<file path="config.mk">
export PLATFORM = asap7
export DESIGN_NAME = mdu_iter
export DESIGN_NICKNAME = d
export VERILOG_FILES = /design/src/rtl/mdu_iter.sv
export SDC_FILE = /design/constraint.sdc
export NUM_CORES = 1
export LEC_CHECK = 0
export BUFFER_PORTS_ARGS = -buffer_cell BUFx2_ASAP7_75t_R
export CAP_MARGIN = 20
export CORE_ASPECT_RATIO = 0.5
export CORE_MARGIN = 1
export CORE_UTILIZATION = 55
export CORNER = TC
export CTS_CLUSTER_SIZE = 25
export DETAILED_ROUTE_END_ITERATION = 8
export GPL_TIMING_DRIVEN = 0
export PLACE_DENSITY_LB_ADDON = 0.25
export SKIP_CTS_REPAIR_TIMING = 1
export SLEW_MARGIN = 15
export SYNTH_ARGS = -nofsm -noshare
export SYNTH_HDL_FRONTEND = slang
export SYNTH_SLANG_ARGS = --single-unit
</file>
<file path="constraint.sdc">
# times in ps, capacitances in fF
create_clock -name clk -period 496 [get_ports clk]
set_clock_uncertainty 10 [all_clocks]
set_input_delay 49.6 -clock clk [delete_from_list [all_inputs] [get_ports clk]]
set_output_delay 49.6 -clock clk [all_outputs]
set_load 10 [all_outputs]
</file>
<file path="src/rtl/mdu_iter.sv">
// Iterative unsigned multiply/divide unit: shift-add MUL/MULHU, restoring DIVU/REMU.
// One operation in flight; result leaves as a single-cycle register-file write request.
module mdu_iter #(
  parameter int WIDTH = 32,
  parameter int AW    = 5
) (
  input  logic             clk,
  input  logic             rst_n,
  input  logic             start,
  input  logic [1:0]       op,
  input  logic [WIDTH-1:0] a,
  input  logic [WIDTH-1:0] b,
  input  logic [AW-1:0]    dst,
  output logic             busy,
  output logic             we,
  output logic [AW-1:0]    wa,
  output logic [WIDTH-1:0] wd
);

  localparam int CW = $clog2(WIDTH + 1);

  typedef enum logic [1:0] {
    IDLE = 2'd0,
    RUN  = 2'd1,
    DONE = 2'd2
  } state_t;

  state_t             state;
  logic [CW-1:0]      cnt;
  logic [1:0]         op_q;
  logic [WIDTH-1:0]   opnd_q;
  logic [AW-1:0]      dst_q;
  logic [2*WIDTH-1:0] acc;

  logic               accept;
  logic               last;
  logic [WIDTH:0]     mul_sum;
  logic [2*WIDTH-1:0] mul_next;
  logic [WIDTH:0]     rem_sh;
  logic [WIDTH+1:0]   diff;
  logic [2*WIDTH-1:0] div_next;
  logic [WIDTH-1:0]   result;

  // opnd_q holds the multiplicand for MUL/MULHU and the divisor for DIVU/REMU.
  // acc is {upper, lower}: product for multiply, {remainder, quotient} for divide.
  always_comb begin
    accept  = start && (state != RUN);
    last    = (cnt == CW'(WIDTH));

    mul_sum  = {1'b0, acc[2*WIDTH-1:WIDTH]} + {1'b0, opnd_q};
    mul_next = acc[0] ? {mul_sum, acc[WIDTH-1:1]} : {1'b0, acc[2*WIDTH-1:1]};

    rem_sh   = acc[2*WIDTH-1:WIDTH-1];
    diff     = {1'b0, rem_sh} - {2'b00, opnd_q};
    div_next = diff[WIDTH+1] ? {acc[2*WIDTH-2:0], 1'b0}
                             : {diff[WIDTH-1:0], acc[WIDTH-2:0], 1'b1};

    // Low half serves MUL and DIVU, high half serves MULHU and REMU.
    result   = op_q[0] ? acc[2*WIDTH-1:WIDTH] : acc[WIDTH-1:0];
  end

  // RUN spends cnt=0..WIDTH-1 iterating and one more cycle (cnt=WIDTH)
  // registering the write request, so busy covers WIDTH+1 cycles.
  always_ff @(posedge clk or negedge rst_n) begin
    if (!rst_n) begin
      state  <= IDLE;
      cnt    <= '0;
      op_q   <= '0;
      opnd_q <= '0;
      dst_q  <= '0;
      acc    <= '0;
      busy   <= 1'b0;
      we     <= 1'b0;
      wa     <= '0;
      wd     <= '0;
    end else begin
      we <= 1'b0;
      if (accept) begin
        op_q   <= op;
        opnd_q <= op[1] ? b : a;
        acc    <= op[1] ? {{WIDTH{1'b0}}, a} : {{WIDTH{1'b0}}, b};
        dst_q  <= dst;
        cnt    <= '0;
        busy   <= 1'b1;
        state  <= RUN;
      end else begin
        case (state)
          RUN: begin
            if (last) begin
              we    <= 1'b1;
              wa    <= dst_q;
              wd    <= result;
              busy  <= 1'b0;
              state <= DONE;
            end else begin
              acc <= op_q[1] ? div_next : mul_next;
              cnt <= cnt + CW'(1);
            end
          end
          DONE:    state <= IDLE;
          default: state <= IDLE;
        endcase
      end
    end
  end

endmodule
</file>
# ---- Yosys cells after proc, flatten, opt, wreduce, memory -nomap -nowiden
# Cells that the tools add are included.
dict set report op_classes {
  n_addsub 3
  eq_ne 5
  n_mux 21
  bitwise_logic 1
  n_reduce_logical 6
}
# op n
set op_table {}
lappend op_table {{2-to-1 mux 64 bit} 6}
lappend op_table {{2-to-1 mux 32 bit} 3}
lappend op_table {{subtractor 33 x 32 -> 34 bit} 1}
lappend op_table {{adder 32 x 32 -> 33 bit} 1}
lappend op_table {{2-to-1 mux 6 bit} 3}
lappend op_table {{adder 6 x 1 -> 6 bit, second input constant} 1}
lappend op_table {{equality test 6 bit, second input constant} 1}
lappend op_table {{2-to-1 mux 1 bit} 6}
lappend op_table {{2-to-1 mux 2 bit} 3}
lappend op_table {{AND reduction 2 bit} 2}
lappend op_table {{nonzero test 2 bit} 2}
lappend op_table {{inequality test 3 bit, second input constant} 1}
lappend op_table {{AND reduction 3 bit} 1}
lappend op_table {{equality test 2 x 1 -> 1 bit, second input constant} 1}
lappend op_table {{inequality test 2 x 1 -> 1 bit, second input constant} 1}
lappend op_table {{inequality test 2 bit, second input constant} 1}
lappend op_table {{logical AND 1 bit} 1}
lappend op_table {{inverter 1 bit} 1}
dict set report word_totals {
  reg_bits 150
  out_inout_bits 39
  elab_cells 46
}

# ---- Depth between registers and ports, before layout
# Gate-level depths: netlist of run 1.
dict set report logic_depth {
  depth_word 6
  depth_mapped 15
  mapped_depth_nobuf 15
}

# ---- Worst setup path after synthesis of run 1
# No wires, ideal clock.
dict set report synth_path {
  path_type {reg-to-reg}
  startpoint {reg acc[33]}
  endpoint {reg acc[60]}
  setup_time_ps 19.6
  arrival_time_ps 515.3
  setup_slack_ps -48.9
  path_stages_with_launch 16
  period_less_slack_ps 544.9
  path_cell_list {DFFASRHQNx1 > INVx1 > FAx1 > INVx1 > FAx1 > MAJx2 > MAJx2 > OA211x2 > OA211x2 > OA211x2 > OA31x2 > OA21x2 > XOR2x2 > AND2x4 > XNOR2x1 > AO222x2}
}
dict set report synth_between {
  elab_chain_cells 6
  word_cells_on_any_way 8
  classes_between {2 x add/sub; 6 x mux}
}
# item line
set synth_rtl {}
lappend synth_rtl {{start, declared} 33} ;# logic [2*WIDTH-1:0] acc;
lappend synth_rtl {{start signal, assigned} 81} ;# acc <= op[1] ? {{WIDTH{1'b0}}, a} : {{WIDTH{1'b0}}, b};
lappend synth_rtl {{start signal, assigned} 96} ;# acc <= op_q[1] ? div_next : mul_next;
lappend synth_rtl {{subtractor 33 x 32 -> 34 bit / adder 32 x 32 -> 33 bit (equally long branches)} {54, 50}}
lappend synth_rtl {{2-to-1 mux 64 bit, on equally long branches} {55, 51}}
lappend synth_rtl {{2-to-1 mux 64 bit (*)} 96}
lappend synth_rtl {{2-to-1 mux 64 bit (*)} 89} ;# if (last) begin
lappend synth_rtl {{2-to-1 mux 64 bit (*)} 87} ;# case (state)
lappend synth_rtl {{2-to-1 mux 64 bit (*)} 78} ;# if (accept) begin
# Every way passes the cells marked *; elsewhere a longest branch is shown, timed or not. The select of a mux whose other input is x is not followed.
# A chain may end at the register's enable or synchronous reset.

# ---- Final worst setup path of run 1
dict set report layout_path {
  startpoint {reg acc[32]}
  endpoint {reg acc[60]}
}
# The elaborated chain is that of the path after synthesis.

==> impl_metrics.ini, run 1 <==
[status]
status = finished, violations left
violations = setup timing

[final_layout]
antenna_cells = 0
final_common_cell = BUFx2
final_layout_size_suffix_gt1_share_pct = 48.36
fin_nets = 2045
layout_common_cells = 263 x BUFx2, 150 x DFFASRHQNx1, 150 x TIEHIx1
final_area_um2 = 236.5
finalNonFillerCells = 2107
area_delta_synth_final_pct = 15.78

[clocking]
clock_latency_ps = 84
cts_root_buf = BUFx8
cts_buffers = 17
clkTransAtPathRegs_ps = 15
htree_levels = 4
cts_sinks = 150
cts_tree = done
ctsLongestPathBuffers = 2

[floorplan]
die-area_um2 = 457.2
die_x_um = 29.26
core_um2 = 367.4
io_pins = 113
start_util_pct = 55.60
rows = 50
die_y_um = 15.63

[sta]
worst_slack_ps = -76.44
min_period_over_period_pct = 115.4
worst_pin_slew_ps = 146.2
finalCriticalPeriod_ps = 572.4
setup_viol_count_final = 12
fmax_mhz = 1747
rsz0062_at_grt = true
hold_violations = 0
final-max-slew-violation-count = 0
slew-limit-headroom_pct = 54.30
finalSetupTns_ps = -415.7

[pwr]
p_total_mw = 4.998
p_clk_share_pct = 9.0
seqPwrFrac_pct = 15.4
power.density_nw_per_um2 = 21130
p_sw_mw = 2.136
ir_drop_mv = 6.365
power_leakage_nw = 178.0
p_int_mw = 2.862
p_comb_share_pct = 75.7
netSwitchingFraction_pct = 42.73

[drt]
wl_per_cell_um = 2.600
vias_per_cell = 8.007
wl_um = 5479
ant_nets = 0
vias = 16871
drt-pass1-iter-count = 4
drc = 0
drt_first_iter_violations = 497

[logic_synthesis]
syn_inst = 1617
yosysUniqueCellTypes = 38
synth-seq-cells = 150
seq_area_frac_synth_pct = 27.83
ys_async_sr_fraction_pct = 100.0
syn_area_per_cell_um2 = 0.1263
synth_warnings = 1
syn-cell-area_um2 = 204.3
ys.flop_type = DFFASRHQNx1

[global_routing]
grt_start_max_net_pins = 59
grt_pass1_wl_um = 8049
grt_pass1_vias = 14430
grtUsageTotal_pct = 14.17
grt_overflow = 0

[place]
placed_cell_area_um2 = 223.5
place_congestion = 0.6489
place.detailed.hpwl_um = 4273
post-place-ws_ps = -83.13
place_inst = 2005
buffer_ports.inserted = 111

[setup_path]
crit_path_end_kind = register
reg2reg_depth = 15
required_ps = 547
critPathArrivalTime_ps = 623
r2r_end = acc[60]$_DFFE_PN0P_
critical_path.startpoint_type = register
rrSetupSlack_ps = -76
criticalPathCategory = register to register
cp_max_fo = 7
timing.rr.start = acc[32]$_DFFE_PN0P_

[min_path]
min_from = a[19]
hold_class = primary input to register
min_to = opnd_q[19]$_DFFE_PN0P_
holdPathStages = 4

[run]
drv_cap = 0
-- state kept, by name, summed over array words and instances, names as in the netlist --
register / cells
busy: 1
cnt: 6
op_q: 2
opnd_q: 32
we: 1
acc: 64
state: 2
wa: 5
wd: 32
dst_q: 5
-- cells by family after synthesis --
| family | Yosys count | share of synthesized area [%] |
|---|---|---|
| flops | 150 | 27.83 |
| other cells | 1 | 0.02141 |
| fa+ha+maj | 57 | 3.768 |
| buf+inv | 286 | 8.564 |
| compound gates | 481 | 26.35 |
| xor+xnor | 153 | 12.12 |
| simple gates | 489 | 21.35 |
-- synthesized netlist by cell type, drive strengths merged, types with 36 or more instances --
| cell | instances | area [um2] |
|---|---|---|
| DFFASRHQN | 150 | 56.86 |
| XNOR2 | 118 | 19.14 |
| AO21 | 123 | 10.76 |
| AND3 | 37 | 3.237 |
| BUF | 133 | 10.76 |
| NAND2 | 131 | 11.46 |
| AO221 | 36 | 5.249 |
| AND2 | 147 | 12.92 |
| OR2 | 39 | 3.412 |
| MAJ | 54 | 7.086 |
| INV | 153 | 6.736 |
| NOR2 | 68 | 5.949 |
| OA211 | 87 | 10.15 |
| AOI21 | 44 | 5.132 |
| OR3 | 46 | 4.024 |
| OA21 | 114 | 11.63 |
-- through the flow --
step,util (%),hold WS (ps)
finish,64.38,1.372
global route,64.38,0.1776
CTS,62.93,-36.95
detailed placement,60.83,49.12
global placement,60.58,48.12
floorplan,-,18.44
-- how the worst max path moves through the flow --
stage / end / depth (start not counted) / from / slack (ps)
floorplan: acc[60]$_DFFE_PN0P_ / 15 / acc[32]$_DFFE_PN0P_ / -40
global placement: acc[62]$_DFFE_PN0P_ / 15 / acc[32]$_DFFE_PN0P_ / -80
detailed placement: acc[62]$_DFFE_PN0P_ / 15 / acc[32]$_DFFE_PN0P_ / -83
CTS: acc[62]$_DFFE_PN0P_ / 15 / acc[32]$_DFFE_PN0P_ / -91
global route: acc[60]$_DFFE_PN0P_ / 15 / acc[32]$_DFFE_PN0P_ / -89
finish: acc[60]$_DFFE_PN0P_ / 15 / acc[32]$_DFFE_PN0P_ / -76
-- layout make-up --
class / instances / area [um2]
multi-input combinational: 1180 / 129.9
tie: 150 / 6.561
fill: 2088 / 130.9
tap: 126 / 3.674
sequential: 150 / 56.86
clock buffer: 19 / 5.686
clock inverter: 13 / 2.012
timing repair buffer: 183 / 14.33
inverter: 153 / 6.751
buffer: 133 / 10.76
-- power by group through the flow --
stage	Clock, mW	Combinational (mW)	Sequential [mW]
6_report	0.449	3.78	0.768
5_1_grt	0.462	3.90	0.778
4_1_cts	0.450	3.67	0.768
3_5_place_dp	0	3.66	0.775
3_3_place_gp	0	3.64	0.775
2_1_floorplan	0	3.23	0.754
-- per-layer routing --
layer,global-route usage (%),routed length (um)
M2,34.86,1934
M4,4.916,904
M3,26.94,2490
M6,0,0
M7,0,0
M5,2.698,149
-- critical path, stage by stage, from the launching register on --
cell	delay, ps
DFFASRHQNx1	81
NOR2x1	25
FAx1	26
INVx1	22
FAx1	29
MAJx2	39
MAJx2	30
OA211x2	40
OA211x2	44
OA211x2	44
OA31x2	31
OA21x2	26
XOR2x2	33
AND2x4	19
XNOR2x1	21
AO222x2	25
Power figures use the tool's default switching activity.
==> run 2, diff against run 1 <==
--- a/config.mk
+++ b/config.mk
@@ -5,6 +5,7 @@
 export SDC_FILE = /design/constraint.sdc
 export NUM_CORES = 1
 export LEC_CHECK = 0
+export ABC_AREA = 1
 export BUFFER_PORTS_ARGS = -buffer_cell BUFx2_ASAP7_75t_R
 export CAP_MARGIN = 20
 export CORE_ASPECT_RATIO = 0.5
==> run 2 against run 1 <==
Compared with the run above:
- the run now ends clean
- sequential cell count did not move
- final cell count increased by 23%
- setup slack improved by 95 ps
- area after synthesis is 18% higher
- register-to-register slack improved by 95 ps
- highest routed layer is now M6
- first-iteration DRC count decreased by 27%
- via count rose by 15%
- die area rose by 16%
- sequential share of layout area decreased by 3.2 points
- non-clock buffer count is 25 lower
- wire length is 16% higher
- core utilization shrank 1.2 points
==> impl_metrics.ini, run 2 <==
[status]
status = complete, no violations

[logic_synthesis]
seq_area_frac_synth_pct = 23.53
post-synth-top-count-cell = AO21x1
yosysUniqueCellTypes = 37
synth_warnings = 1
ys.flop_type = DFFASRHQNx1
syn_inst = 2114
synth-seq-cells = 150
syn-cell-area_um2 = 241.7
syn_area_per_cell_um2 = 0.1143
synth_top_area_cell = DFFASRHQNx1
synthTopCellsByArea = DFFASRHQNx1 24%, AO21x1 10%, NOR2x1 10%
synth_top_area_share_pct = 23.53
ys_async_sr_fraction_pct = 100.0
synth_commonest_cells = 284 x AO21x1, 283 x NOR2x1, 278 x INVx1

[clocking]
cts_root_buf = BUFx8
cts_sinks = 150
cts_tree = done
cts_buffers = 17
htree_levels = 4
clock_latency_ps = 85
ctsLongestPathBuffers = 2
clkTransAtPathRegs_ps = 14

[sta]
final-max-slew-violation-count = 0
finalCriticalPeriod_ps = 477.8
fmax_mhz = 2093
rsz0062_at_grt = false
setup_viol_count_final = 0
worst_pin_slew_ps = 172.9
min_period_over_period_pct = 96.32
finalSetupTns_ps = 0
hold_violations = 0
slew-limit-headroom_pct = 45.96

[setup_path]
cp_max_fo = 7
criticalPathCategory = register to register
required_ps = 543
reg2reg_depth = 15
critPathArrivalTime_ps = 525
crit_path_end_kind = register
critical_path.startpoint_type = register

[min_path]
hold_class = primary input to register
holdPathStages = 3

[final_layout]
nFillCells = 2471
antenna_cells = 0
final_common_cell = AO21x1
regArea_um2 = 56.86
top_regs = acc (64), opnd_q (32), wd (32)
largest_register_ffs = 64
final_area_um2 = 272.4
layout_common_cells = 284 x AO21x1, 283 x NOR2x1, 278 x INVx1
area_delta_synth_final_pct = 12.71
fin_nets = 2510
multi_input_area_um2 = 159.7
final_layout_size_suffix_gt1_share_pct = 27.96
regMostFlops = acc

[floorplan]
core_um2 = 431.5
die_y_um = 16.82
die_x_um = 31.65
rows = 54
io_pins = 113
die-area_um2 = 532.4
start_util_pct = 56.02

[drt]
wl_per_cell_um = 2.471
drt-pass1-iter-count = 4
wl_m2_um = 2224
drc = 0
routed-wl-m3_um = 2964
dr_wl_m4_um = 1052
wl_um = 6381
vias_per_cell = 7.515
drt_first_iter_violations = 364
vias = 19405
ant_nets = 0

[global_routing]
grt_start_max_net_pins = 60
grt_pass1_wl_um = 9500
grt_overflow = 0
grtUsageTotal_pct = 14.50
grt_pass1_vias = 17116

[place]
place.detailed.hpwl_um = 5252
placed_cell_area_um2 = 261.3
place_congestion = 0.6224
buffer_ports.inserted = 112

[run]
drv_cap = 0
==> run 2: cell count changes after synthesis, moves of 28 or more <==
cell	change
OA211x2	-56
NOR2x1	+215
OA21x2	-65
MAJx2	-46
OR3x1	-36
XNOR2x2	-53
OR2x2	-35
XOR2x2	+28
AOI21x1	+143
NAND2x1	+97
OAI21x1	+113
INVx1	+128
AO221x1	-36
AO21x1	+161
==> run 2: through the flow <==
stage                     hold WS, ps  worst slack (ps)  cells  utilization [%]
after floorplan                 18.44             54.54   2263                -
after global placement          59.92             18.48   2511            60.34
after detailed placement        55.30             16.92   2513            60.56
after CTS                      -33.04             12.02   2545            62.51
after global routing          0.02984             4.331   2582            63.14
final                           2.405             18.25   2582            63.14
==> run 2: cell families after synthesis <==
group | synth area share [%]
compound gates | 29.87
other cells | 0.01810
xor+xnor | 8.005
fa+ha+maj | 0.6877
buf+inv | 10.38
simple gates | 27.52
flops | 23.53
==> run 2: area by class of cell <==
cell class,count,area share (%)
multi-input cells,1540,58.63
flip-flops and latches,150,20.87
plain buffers,140,4.635
inverters,283,4.571
repair buffers,151,4.340
tie cells,150,2.408
clock buffers,19,2.077
well taps,136,1.456
clock inverters,13,1.012
==> run 2: worst paths after layout <==
kind                                          start                      to  slack, ps
worst max-delay path            acc[33]$_DFFE_PN0P_     acc[44]$_DFFE_PN0P_         18
worst min-delay path                          a[25]  opnd_q[25]$_DFFE_PN0P_          2
worst max register to register  acc[33]$_DFFE_PN0P_     acc[44]$_DFFE_PN0P_         18
worst min register to register    wa[1]$_DFFE_PN0P_       wa[1]$_DFFE_PN0P_         60
max in group asynchronous                     rst_n    dst_q[2]$_DFFE_PN0P_        387
min in group asynchronous                     rst_n      acc[8]$_DFFE_PN0P_          9
==> run 2: per-layer routing <==
layer | vias to the layer above | GRT usage [%] | part of all wire, %
M5 | 4 | 2.405 | 2.2
M7 | - | 0 | 0
M4 | 154 | 4.728 | 16
M3 | 1475 | 27.86 | 46
M2 | 10574 | 35.79 | 35
M6 | 0 | 0 | 0.031
M1 | 7198 | - | -
==> run 2: worst max-delay path, stage by stage, from the launching register on <==
cell	delay (ps)
DFFASRHQNx1	54
BUFx2	37
INVx1	29
FAx1	43
INVx1	31
FAx1	51
INVx1	21
NAND2x1	23
OAI21x1	21
INVx1	22
NOR2x1	21
NOR2x1	21
XOR2x2	26
OA21x2	22
AOI21x1	10
OAI21x1	12
Power of run 2 is not shown: default switching activity piles up to over one toggle a cycle in this logic, so the estimate is an artifact.
==> run 3, diff against run 2 <==
--- a/config.mk
+++ b/config.mk
@@ -10,7 +10,7 @@
 export CAP_MARGIN = 20
 export CORE_ASPECT_RATIO = 0.5
 export CORE_MARGIN = 1
-export CORE_UTILIZATION = 55
+export CORE_UTILIZATION = 30
 export CORNER = TC
 export CTS_CLUSTER_SIZE = 25
 export DETAILED_ROUTE_END_ITERATION = 8
==> run 3 against run 2 <==
Compared with the run above:
- first-iteration DRC count decreased by 16%
- critical path type unchanged
- wire length increased by 16%
- sequential cell count unchanged
==> impl_metrics.ini, run 3 (synthesis gave the netlist of run 2 again) <==
[status]
status = complete, no violations

[sta]
setup_viol_count_final = 0
worst_pin_slew_ps = 207.5
finalCriticalPeriod_ps = 467.0
finalSetupTns_ps = 0
rsz0062_at_grt = false
fin_hold_ws_ps = 6.253
min_period_over_period_pct = 94.16
fmax_mhz = 2141
slew-limit-headroom_pct = 35.16
hold_violations = 0
final-max-slew-violation-count = 0

[final_layout]
final_util_pct = 34.14
multi_input_area_um2 = 159.7
nFillCells = 4014
fin_nets = 2516
layout_common_cells = 284 x AO21x1, 283 x NOR2x1, 278 x INVx1
regArea_um2 = 56.86
regMostFlops = acc
final_layout_size_suffix_gt1_share_pct = 28.14
antenna_cells = 0
area_delta_synth_final_pct = 13.09
final_common_cell = AO21x1
top_regs = acc (64), opnd_q (32), wd (32)
largest_register_ffs = 64

[setup_path]
cp-startpoint = acc[33]$_DFFE_PN0P_
crit_path_end_kind = register
critPathArrivalTime_ps = 515
cp_max_fo = 7
required_ps = 544
criticalPathCategory = register to register
rrSetupSlack_ps = 29
critical_path.startpoint_type = register
timing.rr.start = acc[33]$_DFFE_PN0P_

[global_routing]
use_m2_pct = 23.52
grt_pass1_vias = 16746
grt_overflow = 0
grtUsageTotal_pct = 9.473
gr-usage-m4_pct = 2.673
grt_pass1_wl_um = 10440
globalRoutem3Util_pct = 18.53
grt_start_max_net_pins = 60
top_usage_layer = M2

[run]
drv_cap = 0

[floorplan]
core_um2 = 800.6
rows = 74
die_x_um = 42.14
die_y_um = 22.07
io_pins = 113
start_util_pct = 30.19
die-area_um2 = 930.1

[clocking]
cts_buffers = 17
ctsLongestPathBuffers = 2
cts_tree = done
cts_sinks = 150
clkTransAtPathRegs_ps = 14
htree_levels = 4
cts_root_buf = BUFx8
clock_latency_ps = 86

[drt]
drt-pass1-iter-count = 4
vias = 19704
drt_first_iter_violations = 306
wl_um = 7374
drc = 0
wl_per_cell_um = 2.795
ant_nets = 0
vias_per_cell = 7.469

[min_path]
min_from = a[0]
hold_class = primary input to register

[place]
buffer_ports.inserted = 112
place.detailed.hpwl_um = 6066
place_congestion = 0.5910
-- run 3: layout make-up --
class / instances / area share (%)
clock inverter: 14 / 0.7574
tie: 150 / 2.400
multi-input combinational: 1540 / 58.43
tap: 186 / 1.984
clock buffer: 18 / 1.968
timing repair buffer: 157 / 4.480
sequential: 150 / 20.80
buffer: 140 / 4.619
inverter: 283 / 4.555
-- run 3: routing by layer --
metal | vias up | wire length, um | share of wire (%)
M3 | 1153 | 3463 | 47
M2 | 11185 | 3024 | 41
M5 | 2 | 143 | 1.9
M6 | 0 | 3 | 0.041
M7 | - | 0 | 0
M4 | 155 | 740 | 10
M1 | 7209 | - | -
-- run 3: metrics by stage --
step / instances / area, um2 / setup WS (ps)
2_1_floorplan: 2263 / 248.2 / 54.54
4_1_cts: 2595 / 270.2 / 10.79
3_3_place_gp: 2561 / 261.8 / 9.587
3_5_place_dp: 2563 / 262.7 / 8.103
5_1_grt: 2638 / 273.3 / 8.912
6_report: 2638 / 273.3 / 28.99
-- run 3: critical path, stage by stage (launching register included) --
cell and delay, ps:
DFFASRHQNx1 53, BUFx2 35, INVx1 28, FAx1 44
INVx1 34, FAx1 42, INVx1 18, NAND2x1 20
OAI21x1 21, AOI21x1 29, NOR2x1 29, NOR2x1 17
AOI21x1 12, AOI21x1 20, AOI21x1 14, OAI21x1 14
-- run 3: path summary, 6_finish.rpt --
| path | to | cells after the start |
|---|---|---|
| worst min-delay path | opnd_q[0]$_DFFE_PN0P_ | 3 |
| worst min register to register | wa[2]$_DFFE_PN0P_ | 2 |
| worst max register to register | acc[56]$_DFFE_PN0P_ | 15 |
| max in group asynchronous | dst_q[3]$_DFFE_PN0P_ | 5 |
| worst max-delay path | acc[56]$_DFFE_PN0P_ | 15 |
| min in group asynchronous | opnd_q[23]$_DFFE_PN0P_ | 4 |
Power of run 3 is left out for the same reason.
